This design was run with a modified .lib file in place of the original IHP SG13G2 PDK's. Gate delays, capacitances and power were changed (see the excerpt below), so these are not the results of the original IHP SG13G2. The PDK's .lef, .gds and wire RC files are unchanged.

[src/rtl/mips_pkg.sv]
// Shared MIPS encodings: opcode/funct values, instruction field positions
// and the small decode helpers used by the ID/EX stage.
package mips_pkg;

  localparam int INSTR_W = 32;

  localparam int OP_MSB  = 31;
  localparam int OP_LSB  = 26;
  localparam int RS_MSB  = 25;
  localparam int RS_LSB  = 21;
  localparam int RT_MSB  = 20;
  localparam int RT_LSB  = 16;
  localparam int RD_MSB  = 15;
  localparam int RD_LSB  = 11;
  localparam int SH_MSB  = 10;
  localparam int SH_LSB  = 6;
  localparam int IMM_MSB = 15;
  localparam int IMM_LSB = 0;
  localparam int FN_MSB  = 5;
  localparam int FN_LSB  = 0;

  localparam logic [5:0] OP_RTYPE = 6'b000000;
  localparam logic [5:0] OP_LW    = 6'b100011;
  localparam logic [5:0] OP_LH    = 6'b100001;
  localparam logic [5:0] OP_LB    = 6'b100000;
  localparam logic [5:0] OP_SW    = 6'b101011;
  localparam logic [5:0] OP_SH    = 6'b101001;
  localparam logic [5:0] OP_SB    = 6'b101000;
  localparam logic [5:0] OP_BEQ   = 6'b000100;
  localparam logic [5:0] OP_BNE   = 6'b000101;
  localparam logic [5:0] OP_ADDI  = 6'b001000;
  localparam logic [5:0] OP_ANDI  = 6'b001100;
  localparam logic [5:0] OP_ORI   = 6'b001101;
  localparam logic [5:0] OP_XORI  = 6'b001110;
  localparam logic [5:0] OP_SLTI  = 6'b001010;
  localparam logic [5:0] OP_LUI   = 6'b001111;
  localparam logic [5:0] OP_JAL   = 6'b000011;

  localparam logic [5:0] FN_JR    = 6'b001000;

  typedef struct packed {
    logic [5:0]  opcode;
    logic [4:0]  rs;
    logic [4:0]  rt;
    logic [4:0]  rd;
    logic [4:0]  shamt;
    logic [15:0] imm;
    logic [5:0]  funct;
  } fields_t;

  typedef struct packed {
    logic mem_read;
    logic reg_write;
  } ctrl_t;

  // imm overlaps rd/shamt/funct; every format's view is sliced unconditionally.
  function automatic fields_t slice_fields(input logic [INSTR_W-1:0] instr);
    fields_t f;
    f.opcode = instr[OP_MSB:OP_LSB];
    f.rs     = instr[RS_MSB:RS_LSB];
    f.rt     = instr[RT_MSB:RT_LSB];
    f.rd     = instr[RD_MSB:RD_LSB];
    f.shamt  = instr[SH_MSB:SH_LSB];
    f.imm    = instr[IMM_MSB:IMM_LSB];
    f.funct  = instr[FN_MSB:FN_LSB];
    return f;
  endfunction

  function automatic ctrl_t decode(input logic [5:0] opcode, input logic [5:0] funct);
    ctrl_t c;
    c = '0;
    case (opcode)
      OP_RTYPE:                   c.reg_write = (funct != FN_JR);
      OP_LW, OP_LH, OP_LB: begin
        c.mem_read  = 1'b1;
        c.reg_write = 1'b1;
      end
      OP_ADDI, OP_ANDI, OP_ORI, OP_XORI,
      OP_SLTI, OP_LUI, OP_JAL:    c.reg_write = 1'b1;
      default:                    ;
    endcase
    return c;
  endfunction

  // Stores and branches read rt as a source operand, as do all R-type ops.
  function automatic logic uses_rt(input logic [5:0] opcode);
    case (opcode)
      OP_RTYPE, OP_SW, OP_SH, OP_SB, OP_BEQ, OP_BNE: return 1'b1;
      default:                                       return 1'b0;
    endcase
  endfunction

endpackage

[src/rtl/hazard_detect.sv]
// Load-use hazard detector: compares the IF/ID source registers against the
// destination of a load currently sitting in ID/EX.
module hazard_detect
  import mips_pkg::*;
#(
  parameter int REG_AW = 5
) (
  input  logic [5:0]        opcode,
  input  logic [REG_AW-1:0] rs,
  input  logic [REG_AW-1:0] rt,
  input  logic              valid,
  input  logic              ex_valid,
  input  logic              ex_mem_read,
  input  logic [REG_AW-1:0] ex_rt,
  input  logic              flush,
  input  logic              hold,
  output logic              hz,
  output logic              stall
);

  logic rt_is_src;

  // NOTE: purely combinational; every output is assigned on every path so no latch is inferred.
  always_comb begin
    rt_is_src = uses_rt(opcode);
    hz        = valid & ex_valid & ex_mem_read & (ex_rt != '0) &
                ((ex_rt == rs) | (rt_is_src & (ex_rt == rt)));
    // A flush kills the dependent slot; a hold already freezes upstream.
    stall     = hz & ~flush & ~hold;
  end

endmodule

[src/rtl/id_ex_stage.sv]
// ID/EX pipeline register of the 32-bit MIPS core: field slicing, control
// decode, load-use bubble insertion, flush/hold and a saturating bubble counter.
module id_ex_stage
  import mips_pkg::*;
#(
  parameter int DATA_W = 32,
  parameter int REG_AW = 5,
  parameter int CNT_W  = 16
) (
  input  logic               Clk,
  input  logic               Reset,
  input  logic [31:0]        InstrIn,
  input  logic [DATA_W-1:0]  PCPlus4In,
  input  logic               ValidIn,
  input  logic [DATA_W-1:0]  RegData1In,
  input  logic [DATA_W-1:0]  RegData2In,
  input  logic               FlushIn,
  input  logic               HoldIn,
  output logic [5:0]         OpcodeOut,
  output logic [5:0]         FunctOut,
  output logic [REG_AW-1:0]  RsOut,
  output logic [REG_AW-1:0]  RtOut,
  output logic [REG_AW-1:0]  RdOut,
  output logic [4:0]         ShamtOut,
  output logic [15:0]        ImmOut,
  output logic [DATA_W-1:0]  ReadData1Out,
  output logic [DATA_W-1:0]  ReadData2Out,
  output logic [DATA_W-1:0]  PCPlus4Out,
  output logic               ValidOut,
  output logic               MemReadOut,
  output logic               RegWriteOut,
  output logic               StallOut,
  output logic [CNT_W-1:0]   BubbleCount
);

  fields_t f;
  ctrl_t   ctrl;
  logic    hz;

  always_comb begin
    f    = slice_fields(InstrIn);
    ctrl = decode(f.opcode, f.funct);
  end

  hazard_detect #(
    .REG_AW (REG_AW)
  ) u_hazard (
    .opcode      (f.opcode),
    .rs          (REG_AW'(f.rs)),
    .rt          (REG_AW'(f.rt)),
    .valid       (ValidIn),
    .ex_valid    (ValidOut),
    .ex_mem_read (MemReadOut),
    .ex_rt       (RtOut),
    .flush       (FlushIn),
    .hold        (HoldIn),
    .hz          (hz),
    .stall       (StallOut)
  );

  // NOTE: sequential state uses non-blocking assignments so every register samples pre-edge values.
  always_ff @(posedge Clk or posedge Reset) begin
    if (Reset) begin
      OpcodeOut    <= '0;
      FunctOut     <= '0;
      RsOut        <= '0;
      RtOut        <= '0;
      RdOut        <= '0;
      ShamtOut     <= '0;
      ImmOut       <= '0;
      ReadData1Out <= '0;
      ReadData2Out <= '0;
      PCPlus4Out   <= '0;
      ValidOut     <= 1'b0;
      MemReadOut   <= 1'b0;
      RegWriteOut  <= 1'b0;
      BubbleCount  <= '0;
    end else if (FlushIn || !HoldIn) begin
      // Fields load on flush and bubble too; only the valid/control bits matter then.
      OpcodeOut    <= f.opcode;
      FunctOut     <= f.funct;
      RsOut        <= REG_AW'(f.rs);
      RtOut        <= REG_AW'(f.rt);
      RdOut        <= REG_AW'(f.rd);
      ShamtOut     <= f.shamt;
      ImmOut       <= f.imm;
      ReadData1Out <= RegData1In;
      ReadData2Out <= RegData2In;
      PCPlus4Out   <= PCPlus4In;
      if (FlushIn || hz) begin
        ValidOut    <= 1'b0;
        MemReadOut  <= 1'b0;
        RegWriteOut <= 1'b0;
      end else begin
        ValidOut    <= ValidIn;
        MemReadOut  <= ctrl.mem_read & ValidIn;
        RegWriteOut <= ctrl.reg_write & ValidIn;
      end
      if (!FlushIn && hz && (BubbleCount != '1))
        BubbleCount <= BubbleCount + CNT_W'(1);
    end
  end

endmodule

[config.mk]
export PLATFORM = ihp-sg13g2
export DESIGN_NAME = id_ex_stage
export DESIGN_NICKNAME = d
export VERILOG_FILES = /design/src/rtl/mips_pkg.sv /design/src/rtl/hazard_detect.sv /design/src/rtl/id_ex_stage.sv
export SDC_FILE = /design/constraint.sdc
export NUM_CORES = 1
export LEC_CHECK = 0
export BUFFER_PORTS_ARGS = -buffer_cell sg13g2_buf_2
export CAP_MARGIN = 10
export CORE_UTILIZATION = 49
export DETAILED_ROUTE_END_ITERATION = 10
export LIB_FILES = /design/modified/sg13g2_stdcell_typ_1p20V_25C.lib
export PLACE_DENSITY_LB_ADDON = 0.15
export SYNTH_ARGS = -nofsm -noshare
export SYNTH_HDL_FRONTEND = slang
export SYNTH_HIERARCHICAL = 1
export SYNTH_SLANG_ARGS = --single-unit
[constraint.sdc]
create_clock -name Clk -period 8.35 [get_ports Clk]
set_clock_uncertainty 0.1 [all_clocks]
set_input_delay 1.67 -clock Clk [delete_from_list [all_inputs] [get_ports Clk]]
set_output_delay 1.67 -clock Clk [all_outputs]
set_load 0.02 [all_outputs]
[ihp-sg13g2_excerpts/config.mk]
# Some lines of ihp-sg13g2/config.mk
# A value set with ?= is a default, which the design's own settings replace.
export DONT_USE_CELLS += \
sg13g2_lgcp_1 \
sg13g2_sighold \
sg13g2_slgcp_1 \
sg13g2_dfrbp_2
export IO_PLACER_V ?= Metal2
export IO_PLACER_H ?= Metal3
export CORE_MARGIN ?= 17.5
export PLACE_DENSITY ?= 0.65
export MIN_ROUTING_LAYER    ?= Metal2
export MAX_ROUTING_LAYER    ?= Metal5
[ihp-sg13g2_excerpts/tech.lef]
# Some lines of ihp-sg13g2/lef/sg13g2_tech.lef
LAYER Metal2
  TYPE ROUTING ;
  DIRECTION VERTICAL ;
  PITCH 0.48 ;
  WIDTH 0.20 ;
END Metal2
LAYER Metal3
  TYPE ROUTING ;
  DIRECTION HORIZONTAL ;
  PITCH 0.42 ;
  WIDTH 0.20 ;
END Metal3
LAYER Metal4
  TYPE ROUTING ;
  DIRECTION VERTICAL ;
  PITCH 0.48 ;
  WIDTH 0.20 ;
END Metal4
LAYER Metal5
  TYPE ROUTING ;
  DIRECTION HORIZONTAL ;
  PITCH 0.42 ;
  WIDTH 0.20 ;
END Metal5
# Some lines of ihp-sg13g2/lef/sg13g2_stdcell.lef
SITE CoreSite
  CLASS CORE ;
  SIZE 0.48 BY 3.78 ;
END CoreSite
[ihp-sg13g2_excerpts/setRC.tcl]
# Some lines of ihp-sg13g2/setRC.tcl
# Resistance in kohm and capacitance in pF, per um of wire. Final timing uses extracted values instead.
set_layer_rc -layer Metal2 -resistance 2.53519E-03 -capacitance 1.69121E-04
set_layer_rc -layer Metal3 -resistance 1.54329E-03 -capacitance 1.82832E-04
set_layer_rc -layer Metal4 -resistance 6.31424E-04 -capacitance 1.66454E-04
set_layer_rc -layer Metal5 -resistance 6.84051E-04 -capacitance 8.57431E-05
set_wire_rc -signal -resistance 2.07259E-03 -capacitance 1.73072E-04
set_wire_rc -clock -resistance 2.48603E-03 -capacitance 1.44812E-04
[ihp-sg13g2_excerpts/modified/cells.lib]
/* Modified .lib (not the original IHP SG13G2 values) */
/* An excerpt, not the whole library; the values are the modified ones that the flow read. Cells:
   for some kinds of gate, the type with the most total area after synthesis of the first run. It
   also covers part of the worst setup path after synthesis of the first run. Some of that path's
   arcs have their delay table, with only the index points near the path's slews and loads. Where
   several tables fit an arc's edges, the slowest sets its delay; tables that set no delay on this
   path are left out. Further tables are examples, with their first few index points only.
   Everything else is left out. */
/* /design/modified/sg13g2_stdcell_typ_1p20V_25C.lib (modified) */
library (sg13g2_stdcell_typ_1p20V_25C) {
  delay_model : table_lookup;
  capacitive_load_unit (1,pf);
  leakage_power_unit : "1pW";
  time_unit : "1ns";
  voltage_unit : "1V";
  input_threshold_pct_fall : 50;
  input_threshold_pct_rise : 50;
  nom_voltage : 1.2;
  output_threshold_pct_fall : 50;
  output_threshold_pct_rise : 50;
  slew_lower_threshold_pct_fall : 20;
  slew_lower_threshold_pct_rise : 20;
  slew_upper_threshold_pct_fall : 80;
  slew_upper_threshold_pct_rise : 80;
  power_lut_template (POWER_7x7ds1) {
    variable_1 : input_transition_time;
    variable_2 : total_output_net_capacitance;
  }
  lu_table_template (TIMING_DELAY_7x7ds1) {
    variable_1 : input_net_transition;
    variable_2 : total_output_net_capacitance;
  }
  power_lut_template (passive_POWER_7x1ds1) {
    variable_1 : input_transition_time;
  }
  cell (sg13g2_a21oi_1) {
    area : 9.072;
    cell_leakage_power : 146.531;
    pin (Y) {
      direction : "output";
      function : "!((A1*A2)+B1)";
      max_capacitance : 0.3;
      timing () {
        related_pin : "A2";
        timing_sense : negative_unate;
        timing_type : combinational;
        cell_rise (TIMING_DELAY_7x7ds1) {
          index_1 ("0.0186, 0.0966, 0.174");
          index_2 ("0.001, 0.0234");
          values ( \
            "0.0406597, 0.137974", \
            "0.0615121, 0.162531", \
            "0.0741006, 0.183132" \
          );
        }
      }
    }
    pin (A1) {
      direction : "input";
      capacitance : 0.0030742;
    }
    pin (A2) {
      direction : "input";
      capacitance : 0.00311048;
    }
    pin (B1) {
      direction : "input";
      capacitance : 0.00293586;
    }
  }
  cell (sg13g2_and3_1) {
    area : 12.7008;
    cell_leakage_power : 137.862;
    pin (X) {
      direction : "output";
      function : "(A*B*C)";
      max_capacitance : 0.3;
      timing () {
        related_pin : "A";
        timing_sense : positive_unate;
        timing_type : combinational;
        cell_rise (TIMING_DELAY_7x7ds1) {
          index_1 ("0.0186, 0.0966");
          index_2 ("0.001, 0.0234, 0.039");
          values ( \
            "0.0836074, 0.153922, 0.194808", \
            "0.113181, 0.183971, 0.225124" \
          );
        }
      }
    }
    pin (A) {
      direction : "input";
      capacitance : 0.00316965;
    }
    pin (B) {
      direction : "input";
      capacitance : 0.00314301;
    }
    pin (C) {
      direction : "input";
      capacitance : 0.0031531;
    }
  }
  cell (sg13g2_buf_1) {
    area : 7.2576;
    cell_leakage_power : 103.698;
    pin (X) {
      direction : "output";
      function : "A";
      max_capacitance : 0.3;
      timing () {
        related_pin : "A";
        timing_sense : positive_unate;
        timing_type : combinational;
        cell_rise (TIMING_DELAY_7x7ds1) {
          index_1 ("0.0186, 0.0966, 0.174");
          index_2 ("0.001, 0.0234, 0.039");
          values ( \
            "0.0457248, 0.10609, 0.14618", \
            "0.0763364, 0.13729, 0.177445", \
            "0.095485, 0.157117, 0.197196" \
          );
        }
      }
      internal_power () {
        related_pin : "A";
        rise_power (POWER_7x7ds1) {
          index_1 ("0.0186, 0.0966, 0.174");
          index_2 ("0.001, 0.0234");
          values ( \
            "0.00354294, 0.00379714", \
            "0.00337469, 0.00358305", \
            "0.00339824, 0.00355109" \
          );
        }
      }
    }
    pin (A) {
      direction : "input";
      capacitance : 0.00289714;
    }
  }
  cell (sg13g2_dfrbpq_1) {
    area : 48.9888;
    cell_leakage_power : 617.724;
    pin (Q) {
      direction : "output";
      function : "IQ";
      max_capacitance : 0.3;
      timing () {
        related_pin : "CLK";
        timing_sense : non_unate;
        timing_type : rising_edge;
        cell_rise (TIMING_DELAY_7x7ds1) {
          index_1 ("0.0186, 0.0966, 0.174");
          index_2 ("0.001, 0.0234");
          values ( \
            "0.14537, 0.206047", \
            "0.180311, 0.241523", \
            "0.204183, 0.265283" \
          );
        }
      }
    }
    pin (CLK) {
      direction : "input";
      capacitance : 0.00362828;
      internal_power () {
        rise_power (passive_POWER_7x1ds1) {
          index_1 ("0.0186, 0.0966, 0.174");
          values ( \
            "0.00607574, 0.00586328, 0.00587779" \
          );
        }
      }
    }
    pin (D) {
      direction : "input";
      capacitance : 0.0018597;
    }
    pin (RESET_B) {
      direction : "input";
      capacitance : 0.00666352;
    }
    ff (IQ,IQN) {
      clear : "RESET_B'";
      clocked_on : "CLK";
      next_state : "D";
    }
  }
  cell (sg13g2_inv_1) {
    area : 5.4432;
    cell_leakage_power : 91.3546;
    pin (Y) {
      direction : "output";
      function : "!(A)";
      max_capacitance : 0.3;
      timing () {
        related_pin : "A";
        timing_sense : negative_unate;
        timing_type : combinational;
        cell_rise (TIMING_DELAY_7x7ds1) {
          index_1 ("0.0186, 0.0966");
          index_2 ("0.001, 0.0234");
          values ( \
            "0.0248833, 0.102725", \
            "0.0481984, 0.154129" \
          );
        }
      }
    }
    pin (A) {
      direction : "input";
      capacitance : 0.0031542;
    }
  }
  cell (sg13g2_mux2_1) {
    area : 18.144;
    cell_leakage_power : 211.852;
    pin (X) {
      direction : "output";
      function : "(!S*A0)+(S*A1)";
      max_capacitance : 0.3;
      timing () {
        related_pin : "A0";
        timing_sense : positive_unate;
        timing_type : combinational;
        cell_rise (TIMING_DELAY_7x7ds1) {
          index_1 ("0.0186, 0.0966, 0.174");
          index_2 ("0.001, 0.0234, 0.039");
          values ( \
            "0.0769849, 0.1458, 0.189055", \
            "0.111591, 0.18073, 0.22408", \
            "0.13514, 0.20515, 0.248638" \
          );
        }
      }
      internal_power () {
        related_pin : "S";
        rise_power (POWER_7x7ds1) {
          index_1 ("0.0186, 0.0966, 0.174");
          index_2 ("0.001, 0.0234");
          values ( \
            "0.00816909, 0.00851163", \
            "0.00808689, 0.00841206", \
            "0.00805881, 0.00832026" \
          );
        }
      }
    }
    pin (A0) {
      direction : "input";
      capacitance : 0.00291958;
    }
    pin (A1) {
      direction : "input";
      capacitance : 0.00302884;
    }
    pin (S) {
      direction : "input";
      capacitance : 0.00530283;
    }
  }
  cell (sg13g2_nand2_1) {
    area : 7.2576;
    cell_leakage_power : 73.9335;
    pin (Y) {
      direction : "output";
      function : "!(A*B)";
      max_capacitance : 0.3;
    }
    pin (A) {
      direction : "input";
      capacitance : 0.00375171;
    }
    pin (B) {
      direction : "input";
      capacitance : 0.00387156;
    }
  }
  cell (sg13g2_nand4_1) {
    area : 10.8864;
    pin (Y) {
      direction : "output";
      function : "!(A*B*C*D)";
      max_capacitance : 0.3;
      timing () {
        related_pin : "C";
        timing_sense : negative_unate;
        timing_type : combinational;
        cell_fall (TIMING_DELAY_7x7ds1) {
          index_1 ("0.0186, 0.0966, 0.174");
          index_2 ("0.001, 0.0234");
          values ( \
            "0.0601842, 0.195407", \
            "0.0796784, 0.218198", \
            "0.0932999, 0.238009" \
          );
        }
      }
    }
    pin (A) {
      direction : "input";
      capacitance : 0.00373234;
    }
    pin (B) {
      direction : "input";
      capacitance : 0.00391344;
    }
    pin (C) {
      direction : "input";
      capacitance : 0.00393779;
    }
    pin (D) {
      direction : "input";
      capacitance : 0.00389914;
    }
  }
  cell (sg13g2_nor3_1) {
    area : 9.072;
    cell_leakage_power : 75.1164;
    pin (Y) {
      direction : "output";
      function : "!(A+B+C)";
      max_capacitance : 0.3;
    }
    pin (A) {
      direction : "input";
      capacitance : 0.00325186;
    }
    pin (B) {
      direction : "input";
      capacitance : 0.00326404;
    }
    pin (C) {
      direction : "input";
      capacitance : 0.00313066;
    }
  }
  cell (sg13g2_nor4_2) {
    area : 21.7728;
    pin (Y) {
      direction : "output";
      function : "!(A+B+C+D)";
      max_capacitance : 0.6;
      timing () {
        related_pin : "A";
        timing_sense : negative_unate;
        timing_type : combinational;
        cell_rise (TIMING_DELAY_7x7ds1) {
          index_1 ("0.0186, 0.0966");
          index_2 ("0.001, 0.0468, 0.078");
          values ( \
            "0.123436, 0.428587, 0.633248", \
            "0.151693, 0.457453, 0.66285" \
          );
        }
      }
    }
    pin (A) {
      direction : "input";
      capacitance : 0.00621959;
    }
    pin (B) {
      direction : "input";
      capacitance : 0.00617453;
    }
    pin (C) {
      direction : "input";
      capacitance : 0.00612582;
    }
    pin (D) {
      direction : "input";
      capacitance : 0.00597669;
    }
  }
  cell (sg13g2_o21ai_1) {
    area : 9.072;
    cell_leakage_power : 91.1808;
    pin (Y) {
      direction : "output";
      function : "!((A1+A2)*B1)";
      max_capacitance : 0.3;
      timing () {
        related_pin : "A1";
        timing_sense : negative_unate;
        timing_type : combinational;
        cell_rise (TIMING_DELAY_7x7ds1) {
          index_1 ("0.0186, 0.0966");
          index_2 ("0.001, 0.0234");
          values ( \
            "0.0675099, 0.225863", \
            "0.0963018, 0.258592" \
          );
        }
      }
    }
    pin (A1) {
      direction : "input";
      capacitance : 0.00374242;
    }
    pin (A2) {
      direction : "input";
      capacitance : 0.00370807;
    }
    pin (B1) {
      direction : "input";
      capacitance : 0.00356269;
    }
  }
  cell (sg13g2_or2_1) {
    area : 9.072;
    cell_leakage_power : 164.3;
    pin (X) {
      direction : "output";
      function : "(A+B)";
      max_capacitance : 0.3;
      timing () {
        related_pin : "A";
        timing_sense : positive_unate;
        timing_type : combinational;
        cell_rise (TIMING_DELAY_7x7ds1) {
          index_1 ("0.0186, 0.0966, 0.174");
          index_2 ("0.001, 0.0234");
          values ( \
            "0.0462207, 0.10032", \
            "0.0766949, 0.131223", \
            "0.0963475, 0.151588" \
          );
        }
      }
    }
    pin (A) {
      direction : "input";
      capacitance : 0.00288844;
    }
    pin (B) {
      direction : "input";
      capacitance : 0.00268763;
    }
  }
  cell (sg13g2_xor2_1) {
    area : 14.5152;
    cell_leakage_power : 190.362;
    pin (X) {
      direction : "output";
      function : "(A^B)";
      max_capacitance : 0.3;
      timing () {
        related_pin : "B";
        timing_sense : positive_unate;
        timing_type : combinational;
        when : "!A";
        cell_fall (TIMING_DELAY_7x7ds1) {
          index_1 ("0.0186, 0.0966");
          index_2 ("0.001, 0.0234, 0.039");
          values ( \
            "0.0971574, 0.170251, 0.21248", \
            "0.134614, 0.209441, 0.252031" \
          );
        }
      }
    }
    pin (A) {
      direction : "input";
      capacitance : 0.00580272;
    }
    pin (B) {
      direction : "input";
      capacitance : 0.00518697;
    }
  }
}
The following results are with the modified .lib, not the original.
# The excerpt's cells in the synthesized netlist of the first run
[synth_cell_usage] cell_type="dfrbpq_1" count=147 total_area_um2=7201.4
[synth_cell_usage] cell_type="mux2_1" count=129 total_area_um2=2340.6
[synth_cell_usage] cell_type="buf_1" count=30 total_area_um2=217.7
[synth_cell_usage] cell_type="a21oi_1" count=17 total_area_um2=154.2
[synth_cell_usage] cell_type="xor2_1" count=9 total_area_um2=130.6
[synth_cell_usage] cell_type="nand2_1" count=11 total_area_um2=79.8
[synth_cell_usage] cell_type="inv_1" count=13 total_area_um2=70.8
[synth_cell_usage] cell_type="nand4_1" count=6 total_area_um2=65.3
[synth_cell_usage] cell_type="and3_1" count=5 total_area_um2=63.5
[synth_cell_usage] cell_type="nor3_1" count=7 total_area_um2=63.5
[synth_cell_usage] cell_type="o21ai_1" count=6 total_area_um2=54.4
[synth_cell_usage] cell_type="nor4_2" count=2 total_area_um2=43.5
[synth_cell_usage] cell_type="or2_1" count=2 total_area_um2=18.1
[synth_cell_usage] cell_type="types not in the excerpt (16)" count=42 total_area_um2=442.7
[synth_cell_usage] cell_type="all cells" count=426 total_area_um2=10946.3

# Worst setup path after synthesis of the first run, arc by arc
# Ideal clock, no wire load.
[synth_path_start] path_kind="input -> output" input_arrival_ns=1.6700
[synth_arcs] cell_type="xor2_1" arc="B to X" edges="fall to fall" input_slew_ns=0.0000 output_load_pF=0.0063 cell_delay_ns=0.1054
[synth_arcs] cell_type="nor4_2" arc="A to Y" edges="fall to rise" input_slew_ns=0.0850 output_load_pF=0.0041 cell_delay_ns=0.1680
[synth_arcs] cell_type="nand4_1" arc="C to Y" edges="rise to fall" input_slew_ns=0.1138 output_load_pF=0.0068 cell_delay_ns=0.1188
[synth_arcs] cell_type="a21oi_1" arc="A2 to Y" edges="fall to rise" input_slew_ns=0.0887 output_load_pF=0.0200 cell_delay_ns=0.1448
[synth_capture] arrival_time_ns=2.2070 t_required_ns=6.5800 setup_slack_ns=4.3730

The following results are with the modified .lib, not the original.
==> summary.md, run 1 <==
| Metric | Value |
|---|---|
| Outcome | `complete, but fails checks` |
| Failing checks | `max-fanout violations` |
| Finished Layout Cells | `795` |
| Most frequent cell after synthesis | `dfrbpq_1` |
| Placement Cell Area | `around 14000 µm²` |
| Syn Nets | `about 560` |
| Area occupied by multi-input gates | `3450 µm²` |
| Synth Instances | `about 430` |
| Sequential-to-total area share from yosys stat | `0.658` |
| Row cnt | `39` |
| Area Overhead vs Synth | `40.1%` |
| Well Taps | `0` |
| # clock sinks | `roughly 150` |
| Fin nets | `roughly 920` |
| Final Cycle Share | `0.497` |
| CTS tree | `built` |
| XOR/XNOR share of the synthesized area | `0.0186` |
| Type of the worst setup path | `primary input to output port` |
| 1st-pass router iterations | `4` |
| Worst VDD drop | `between 0.7 and 0.8 mV` |
| Design area | `15300 µm²` |
| Post-route ant nets | `0` |
| DR vias | `~4600` |
| Largest net degree at the start of global routing | `17` |
| Simple-gate area share of the yosys netlist | `0.0610` |
| Min-Delay Path Class | `flop to flop` |
| Register area | `about 7000 µm²` |
| Setup crit start kind | `primary input` |
| Critical path required time | `around 6600 ps` |
| Fmax | `241 MHz` |
| GR Util All Layers | `0.101` |
| Core Util, Final | `0.699` |
| Pwr/cell area | `between 90 and 100 nW/µm²` |
| Post-DR vias/cell | `around 5.8` |
| Post-DP HPWL | `21100 µm` |
| Vias in the first global route | `4934` |
| Cell taking the most area after synthesis | `dfrbpq_1` |
| Crit Path Max Fanout | `2` |
| Final Hold Fails | `0` |
| Detailed Route Iter0 Violations | `201` |
| Synthesized area per cell | `between 20 and 30 µm²` |
| Min Tclk post-route | `around 4200 ps` |
| DIE AREA | `approximately 34000 µm²` |
| Port-buffer cells | `296` |
| Share of the synthesized area in the top cell type | `0.658` |
| Synth area leaders | `dfrbpq_1 (66%), mux2_1 (21%), buf_1 (2.0%)` |
| Pre-CTS setup slack | `4190 ps` |
| H-tree levels | `5` |
| Most used DFF post-synth | `dfrbpq_1` |
| Fillers | `between 900 and 1000` |
| CTS Root Cell | `buf_8` |
| Yosys warnings | `4` |
| Max Slew Vio Count | `0` |
| CP Capture Type | `output port` |
| Final setup viols | `0` |
| Num CTS Buffers | `49` |
| Gpl congestion | `approximately 0.57` |
| Post-CTS Repair Setup Buffers | `0` |
| RSZ-0062 raised after global routing | `no` |
| Antenna Cells | `0` |
| Post-synthesis compound-gate area fraction | `0.0215` |
| Crit path DAT | `about 2400 ps` |
| Drt drc | `0` |
| Mux contribution to synthesized area | `0.214` |
| Die H | `~180 µm` |
| Post-Syn Area | `about 11000 µm²` |
| Yosys reg bits | `approximately 150` |
| Post-CTS resize count | `0` |
| Final setup TNS | `0 ps` |
| Share of layout cells above drive strength 1 | `0.458` |
| IO Count | `slightly below 300` |
| Latest clock arrival within the worst-skew pair | `approximately 370 ps` |
| WHS | `approximately 170 ps` |
| First-pass GRT wire length | `38100 µm` |
| Initial core utilization | `0.499` |
| Synth cell count leaders | `dfrbpq_1 (147), mux2_1 (129), buf_1 (30)` |
| Die X | `about 180 µm` |
| Final worst slack | `4200 ps` |
| Worst slew margin | `0.870` |
| Total power draw | `1.39 mW` |
| Netlist cell types | `29` |
| Clk buf depth | `3` |
| Max-fanout violation count | `1` |
| Hold buffers post-CTS | `0` |
| Clk slew on worst S/H paths | `around 20 ps` |
| Grt total ovfl | `0` |
| Routed WL | `around 26000 µm` |
| Combinational family with the most area after synthesis | `multiplexers` |
| Lkg Pwr | `between 600 and 700 nW` |
| MaxCap Viol Count | `0` |
| Initial antenna violation count | `0` |
| Wirelength per Cell | `~33 µm` |
| Worst-margin pin slew | `around 320 ps` |
| Core ar. | `approximately 22000 µm²` |
| Placed Cells | `between 700 and 800` |
[layout make-up]
class,count,area share
sequential,147,0.470
multi-input combinational,235,0.225
timing repair buffer,338,0.195
clock buffer,62,0.106
inverter,13,0.00462
[report_power, final]
group          total [mW]  internal [mW]  switching, mW
clock               0.668          0.371          0.296
sequential          0.567          0.544         0.0223
combinational       0.152         0.0598         0.0921
total                1.39          0.976          0.411
[final timing paths]
kind,start,to,slack (ps),cells after the start
worst max-delay path,InstrIn[19],StallOut,4200,6
worst min-delay path,RegWriteOut,RegWriteOut,170,2
worst max register to register,RtOut[3],BubbleCount[14],6570,7
worst min register to register,RegWriteOut,RegWriteOut,170,2
max in group asynchronous,Reset,ReadData2Out[27],5310,7
min in group asynchronous,Reset,BubbleCount[4],1560,2
[cells in the final DEF (no fill, tap or decap), types with 2 or more instances in the layout]
cell type / instances
mux2_1: 129
o21ai_1: 6
xnor2_1: 5
inv_1: 13
nand2b_1: 4
xor2_1: 9
dfrbpq_1: 147
nor3_1: 7
or2_1: 2
nand2_1: 11
nor3_2: 2
nor4_1: 2
nand4_1: 6
nor2b_1: 3
nor2_1: 8
buf_1: 42
nor4_2: 2
buf_2: 309
a21oi_1: 17
buf_8: 33
and3_1: 5
nand3_1: 8
buf_16: 16
and2_1: 2
[kinds of logic after synthesis]
logic type      count (synthesis)
compound gates                 25
xor+xnor                       14
buf+inv                        44
flops                         147
mux                           129
simple gates                   67
[worst max-delay path: stages]
cell	delay [ps]
buf_2	60
xor2_1	120
nor4_2	200
nand4_1	140
a21oi_1	80
buf_2	100
[layer usage]
layer	vias up	routed length [µm]	GRT usage
Metal1	2337	-	-
Metal2	2176	14600	0.258
Metal3	66	11500	0.156
Metal4	0	324	0.000396
Metal5	-	0	0
[state kept, by name, summed over array words and instances (netlist names)]
signal,flops
RdOut,5
ShamtOut,4
ValidOut,1
RegWriteOut,1
MemReadOut,1
RtOut,5
ReadData2Out,32
PCPlus4Out,32
ReadData1Out,32
OpcodeOut,6
FunctOut,5
RsOut,5
BubbleCount,16
ImmOut,2
(Power assumes the default switching activity.)
==> run 2: changes to the inputs <==
- CORE_UTILIZATION: 49 -> 48
- clock period: 8.35 -> 4.3 ns (I/O delays scaled with it)
The following results are with the modified .lib, not the original.
==> summary.md, run 2 (synthesized netlist as in run 1, its figures left out) <==
| Metric | Value |
|---|---|
| Outcome | `complete, but fails checks` |
| Failing checks | `max-fanout violations` |
| MaxCap Viol Count | `0 (unchanged)` |
| Clock group share of total power | `0.482 (about the same)` |
| Port-buffer cells | `296 (unchanged)` |
| Critical path required time | `3340 ps (-3240 ps)` |
| R2R Path Start | `RtOut[3]` |
| Worst-margin pin slew | `353 ps (+27.8 ps)` |
| Post-CTS Repair Setup Buffers | `0 (unchanged)` |
| Row cnt | `39 (unchanged)` |
| Total power draw | `2.69 mW (+94%)` |
| Max Slew Vio Count | `0 (unchanged)` |
| CP Capture Type | `output port` |
| Min-Delay Path Class | `flop to flop` |
| Most common cell after layout, fill and taps aside | `buf_2` |
| Post-DR vias/cell | `5.70 (-1.1%)` |
| Reg2reg end | `BubbleCount[9]` |
| Die H | `186 µm (+0.84%)` |
| Final Hold Fails | `0 (unchanged)` |
| Hold buffers post-CTS | `0 (unchanged)` |
| Well Taps | `0 (unchanged)` |
| CTS tree | `built` |
| Largest net degree at the start of global routing | `17 (unchanged)` |
| NetSw | `0.794 mW (+93%)` |
| Die X | `186 µm (+0.84%)` |
| IO Count | `297 (unchanged)` |
| Max-fanout violation count | `1 (unchanged)` |
| Post-route ant nets | `0 (unchanged)` |
| Finished Layout Cells | `796 (+0.13%)` |
| DR vias | `4535 (-0.96%)` |
| Share of layout cells above drive strength 1 | `0.459 (+0.000681)` |
| Final setup viols | `0 (unchanged)` |
| Initial antenna violation count | `0 (unchanged)` |
| Pwr/cell area | `175 nW/µm² (+94%)` |
| Final Cycle Share | `0.582` |
| Routed WL | `26300 µm (-0.16%)` |
| Hold Path Stages | `2 (unchanged)` |
| Crit Path Max Fanout | `2 (unchanged)` |
| First-pass GRT wire length | `37300 µm (-1.9%)` |
| Wirelength per Cell | `33.0 µm (-0.28%)` |
| Pint | `1.89 mW (+94%)` |
| H-tree levels | `5 (unchanged)` |
| Crit path DAT | `1540 ps (-840 ps)` |
| Area Overhead vs Synth | `40.1% (about the same)` |
| Clk buf depth | `3 (unchanged)` |
| Switching Fraction | `0.295 (-0.000943)` |
| R2r setup slk | `2510 ps (-4060 ps)` |
| Placed Cells | `734 (+0.14%)` |
| Reg2Reg Depth | `7 (unchanged)` |
| Gpl congestion | `0.575 (+1.4%)` |
| Pre-CTS setup slack | `1810 ps (-2380 ps)` |
| Core ar. | `22200 µm² (+1.3%)` |
| Register share of total power | `0.409 (about the same)` |
| Final worst slack | `1800 ps (-2400 ps)` |
| Clk slew on worst S/H paths | `20 ps (about the same)` |
| Lkg Pwr | `629 nW (+2.4%)` |
| RSZ-0062 raised after global routing | `no` |
| Initial core utilization | `0.493 (-0.00636)` |
| Most frequent cells in the layout | `buf_2 (309), dfrbpq_1 (147), mux2_1 (129), buf_1 (43), buf_8 (33)` |
| Latest clock arrival within the worst-skew pair | `370 ps (about the same)` |
| Worst slew margin | `0.859 (-0.0111)` |
| Drt drc | `0 (unchanged)` |
| Most frequent CP cell | `buf_2` |
| Biggest regs | `PCPlus4Out: 32 flops, ReadData1Out: 32 flops, ReadData2Out: 32 flops` |
| Comb pwr share | `0.109 (about the same)` |
| Type of the worst setup path | `primary input to output port` |
| Hold Path Sink | `RegWriteOut` |
| GR Util All Layers | `0.0977 (-0.00320)` |
| CTS Root Cell | `buf_8` |
| Fin nets | `918 (+0.11%)` |
| Antenna Cells | `0 (unchanged)` |
| CP max stage cell | `nor4_2` |
| CP Cell Sequence | `buf_2 -> xor2_1 -> nor4_2 -> nand4_1 -> a21oi_1 -> buf_2` |
| Hold Startpoint | `RegWriteOut` |
| Fmax | `about 400 MHz` |
| Setup crit start kind | `primary input` |
| # clock sinks | `147 (unchanged)` |
| Post-DP HPWL | `21100 µm (+0.13%)` |
| Worst VDD drop | `1.40 mV (+88%)` |
| Min Tclk post-route | `between 2000 and 3000 ps` |
| 1st-pass router iterations | `4 (unchanged)` |
| Final setup TNS | `0 ps (unchanged)` |
| Vias in the first global route | `4920 (-0.28%)` |
| DIE AREA | `34600 µm² (+1.7%)` |
| Grt total ovfl | `0 (unchanged)` |
| Num CTS Buffers | `49 (unchanged)` |
| Crit-path max cell delay | `190 ps (about the same)` |
| Detailed Route Iter0 Violations | `181 (-10%)` |
| Post-CTS resize count | `0 (unchanged)` |
## run 2: critical path, delay by kind of cell
family                    cells  cell delay, ps
AOI/OAI and AO/OA             1              80
buffers and inverters         2             160
xor gates and xnor gates      1             130
and+or+nand+nor               2             320
## run 2: area by class of cell
type / count / area, µm²
timing repair buffer: 339 / 3000
fill: 966 / 6880
sequential: 147 / 7200
clock buffer: 62 / 1620
inverter: 13 / 72.6
multi-input combinational: 235 / 3450
## run 2: worst max-delay path by stage
| stage | start | to | slack (ps) |
|---|---|---|---|
| final | InstrIn[19] | StallOut | 1800 |
| after detailed placement | InstrIn[16] | StallOut | 1810 |
| after floorplan | Reset | BubbleCount[0] | 1170 |
| after global placement | InstrIn[19] | StallOut | 1810 |
| after CTS | InstrIn[19] | StallOut | 1800 |
| after global routing | InstrIn[19] | StallOut | 1760 |
## run 2: layer usage
layer / up-vias / global-route usage / wire length [µm]
Metal2: 2143 / 0.243 / 14200
Metal1: 2345 / - / -
Metal4: 2 / 0.000646 / 178
Metal5: - / 0 / 2
Metal3: 45 / 0.156 / 11900
## run 2: power groups by stage
stage,Combinational (mW),Clock (mW),Sequential [mW]
after floorplan,0.113,0,1.16
after global placement,0.293,0,1.10
after detailed placement,0.295,0,1.11
after CTS,0.298,1.31,1.10
after global routing,0.315,1.38,1.11
final,0.294,1.30,1.10
## run 2: through the flow
stage,hold WS (ps),util,area (µm²)
after floorplan,196,-,10900
after global placement,161,0.617,13700
after detailed placement,163,0.617,13700
after CTS,172,0.690,15300
after global routing,181,0.690,15300
final,169,0.690,15300
==> run 3: changes to the inputs <==
- clock period: 4.3 -> 2.4 ns (I/O delays scaled with it)
The following results are with the modified .lib, not the original.
==> summary.md, run 3 (synthesized netlist as in run 1, its figures left out) <==
| Metric | Value |
|---|---|
| Worst VDD drop | `6.80 mV (+380%)` |
| Max-fanout violation count | `1 (unchanged)` |
| Post-route ant nets | `0 (unchanged)` |
| Reg2Reg Depth | `7 (unchanged)` |
| Register share of total power | `0.408 (about the same)` |
| Port-buffer cells | `296 (unchanged)` |
| Grt total ovfl | `0 (unchanged)` |
| Well Taps | `0 (unchanged)` |
| Setup crit start kind | `flop` |
| Crit path DAT | `1260 ps (-280 ps)` |
| Clk slew on worst S/H paths | `30 ps (about the same)` |
| Post-DR vias/cell | `5.60 (-1.8%)` |
| Most common cell after layout, fill and taps aside | `buf_2` |
| Final setup viols | `0 (unchanged)` |
| Pint | `3.40 mW (+79%)` |
| Post-CTS Repair Setup Buffers | `0 (unchanged)` |
| Num CTS Buffers | `49 (unchanged)` |
| R2r setup slk | `620 ps (-1890 ps)` |
| Initial core utilization | `0.493 (unchanged)` |
| Post-DP HPWL | `21400 µm (+1.2%)` |
| Gpl congestion | `0.594 (+3.2%)` |
| Vias in the first global route | `4889 (-0.63%)` |
| Max Slew Vio Count | `0 (unchanged)` |
| NetSw | `1.44 mW (+81%)` |
| Drt drc | `0 (unchanged)` |
| Fin nets | `923 (+0.54%)` |
| Routed WL | `26600 µm (+1.1%)` |
| CTS Root Cell | `buf_8` |
| DR vias | `4483 (-1.1%)` |
| Area Overhead vs Synth | `40.5%` |
| Total power draw | `4.84 mW (+80%)` |
| Die X | `186 µm (unchanged)` |
| Critical path required time | `1820 ps (-1520 ps)` |
| Hold buffers post-CTS | `0 (unchanged)` |
| Worst-margin pin slew | `352 ps (-0.856 ps)` |
| Setup crit start | `RtOut[0]` |
| Share of layout cells above drive strength 1 | `0.458 (about the same)` |
| DIE AREA | `34600 µm² (unchanged)` |
| WHS | `168 ps (-0.523 ps)` |
| 1st-pass router iterations | `4 (unchanged)` |
| Switching Fraction | `0.297 (+0.00228)` |
| Detailed Route Iter0 Violations | `236 (+30%)` |
| CP Capture Type | `output port` |
| IO Count | `297 (unchanged)` |
| Initial antenna violation count | `0 (unchanged)` |
| Final Hold Fails | `0 (unchanged)` |
| Clock group share of total power | `0.483 (about the same)` |
| Fmax | `545 MHz` |
| Clk buf depth | `3 (unchanged)` |
| MaxCap Viol Count | `0 (unchanged)` |
| H-tree levels | `5 (unchanged)` |
| Lkg Pwr | `629 nW (about the same)` |
| Type of the worst setup path | `flop to output port` |
| GR Util All Layers | `0.0990 (+0.00128)` |
| Reg2reg end | `BubbleCount[9]` |
| Most frequent cells in the layout | `buf_2 (311), dfrbpq_1 (147), mux2_1 (129), buf_1 (46), buf_8 (33)` |
| Wirelength per Cell | `33.2 µm (+0.48%)` |
| RSZ-0062 raised after global routing | `no` |
| Largest net degree at the start of global routing | `17 (unchanged)` |
| Finished Layout Cells | `801 (+0.63%)` |
| Final setup TNS | `0 ps (unchanged)` |
| Crit Path Max Fanout | `5 (+3)` |
| # clock sinks | `147 (unchanged)` |
| Post-CTS resize count | `0 (unchanged)` |
| Final Cycle Share | `0.765` |
| Outcome | `complete, but fails checks` |
| Worst slew margin | `0.860 (about the same)` |
| Biggest regs | `PCPlus4Out: 32 flops, ReadData1Out: 32 flops, ReadData2Out: 32 flops` |
| Row cnt | `39 (unchanged)` |
| CTS tree | `built` |
| Comb pwr share | `0.109 (about the same)` |
| Pwr/cell area | `314 nW/µm² (+79%)` |
| Placed Cells | `739 (+0.68%)` |
| Antenna Cells | `0 (unchanged)` |
| Failing checks | `max-fanout violations` |
| Core ar. | `22200 µm² (unchanged)` |
| Hold Startpoint | `FlushIn` |
| Latest clock arrival within the worst-skew pair | `370 ps (about the same)` |
| R2R Path Start | `RtOut[0]` |
| First-pass GRT wire length | `37900 µm (+1.6%)` |
| Worst Setup EP | `StallOut` |
| Min Tclk post-route | `1840 ps` |
| Die H | `186 µm (unchanged)` |
| Min-Delay Path Class | `primary input to flop` |
-- run 3: changes by cell type in the layout (fill, tap and decap cells not counted) --
cell | previous run | this run
buf_1 | 43 | 46
buf_2 | 309 | 311
inv_2 | 1 | 0
inv_4 | 0 | 1
-- run 3: per-stage QoR --
stage	setup WS, ps	area [µm²]	utilization
6_report	564	15400	0.692
5_1_grt	478	15400	0.692
4_1_cts	565	15400	0.692
3_5_place_dp	357	13800	0.619
3_3_place_gp	407	13800	0.619
2_1_floorplan	613	11000	-
-- run 3: routing by layer --
layer   routed length, µm  share of wire  vias to the layer above  track usage
Metal5                  0              0                        -            0
Metal4                199         0.0075                        0            0
Metal3              11200           0.42                       28        0.145
Metal2              15200           0.57                     2105        0.264
Metal1                  -              -                     2350            -
-- run 3: layout make-up --
class,count,area (µm²)
clock buffer,62,1620
fill,955,6830
inverter,13,76.2
multi-input combinational,235,3450
sequential,147,7200
timing repair buffer,344,3040
-- run 3: worst max-delay path, stage by stage (launching register included) --
cell and delay [ps]:
dfrbpq_1 220, xor2_1 170, nor4_2 180, nand4_1 140
a21oi_1 80, buf_2 100
-- run 3: power by group through the flow --
stage	clock network, mW	registers, mW	logic, mW
final	2.33	1.97	0.529
after global routing	2.46	1.99	0.565
after CTS	2.36	1.97	0.536
after detailed placement	0	1.98	0.530
after global placement	0	1.98	0.526
after floorplan	0	2.06	0.202
-- run 3: worst min-delay path by stage --
stage / depth (start not counted) / to / slack (ps)
6_report: 2 / ValidOut / 170
5_1_grt: 2 / PCPlus4Out[27] / 150
4_1_cts: 2 / ValidOut / 160
3_5_place_dp: 2 / OpcodeOut[2] / 170
3_3_place_gp: 2 / RegWriteOut / 160
2_1_floorplan: 2 / BubbleCount[0] / 200
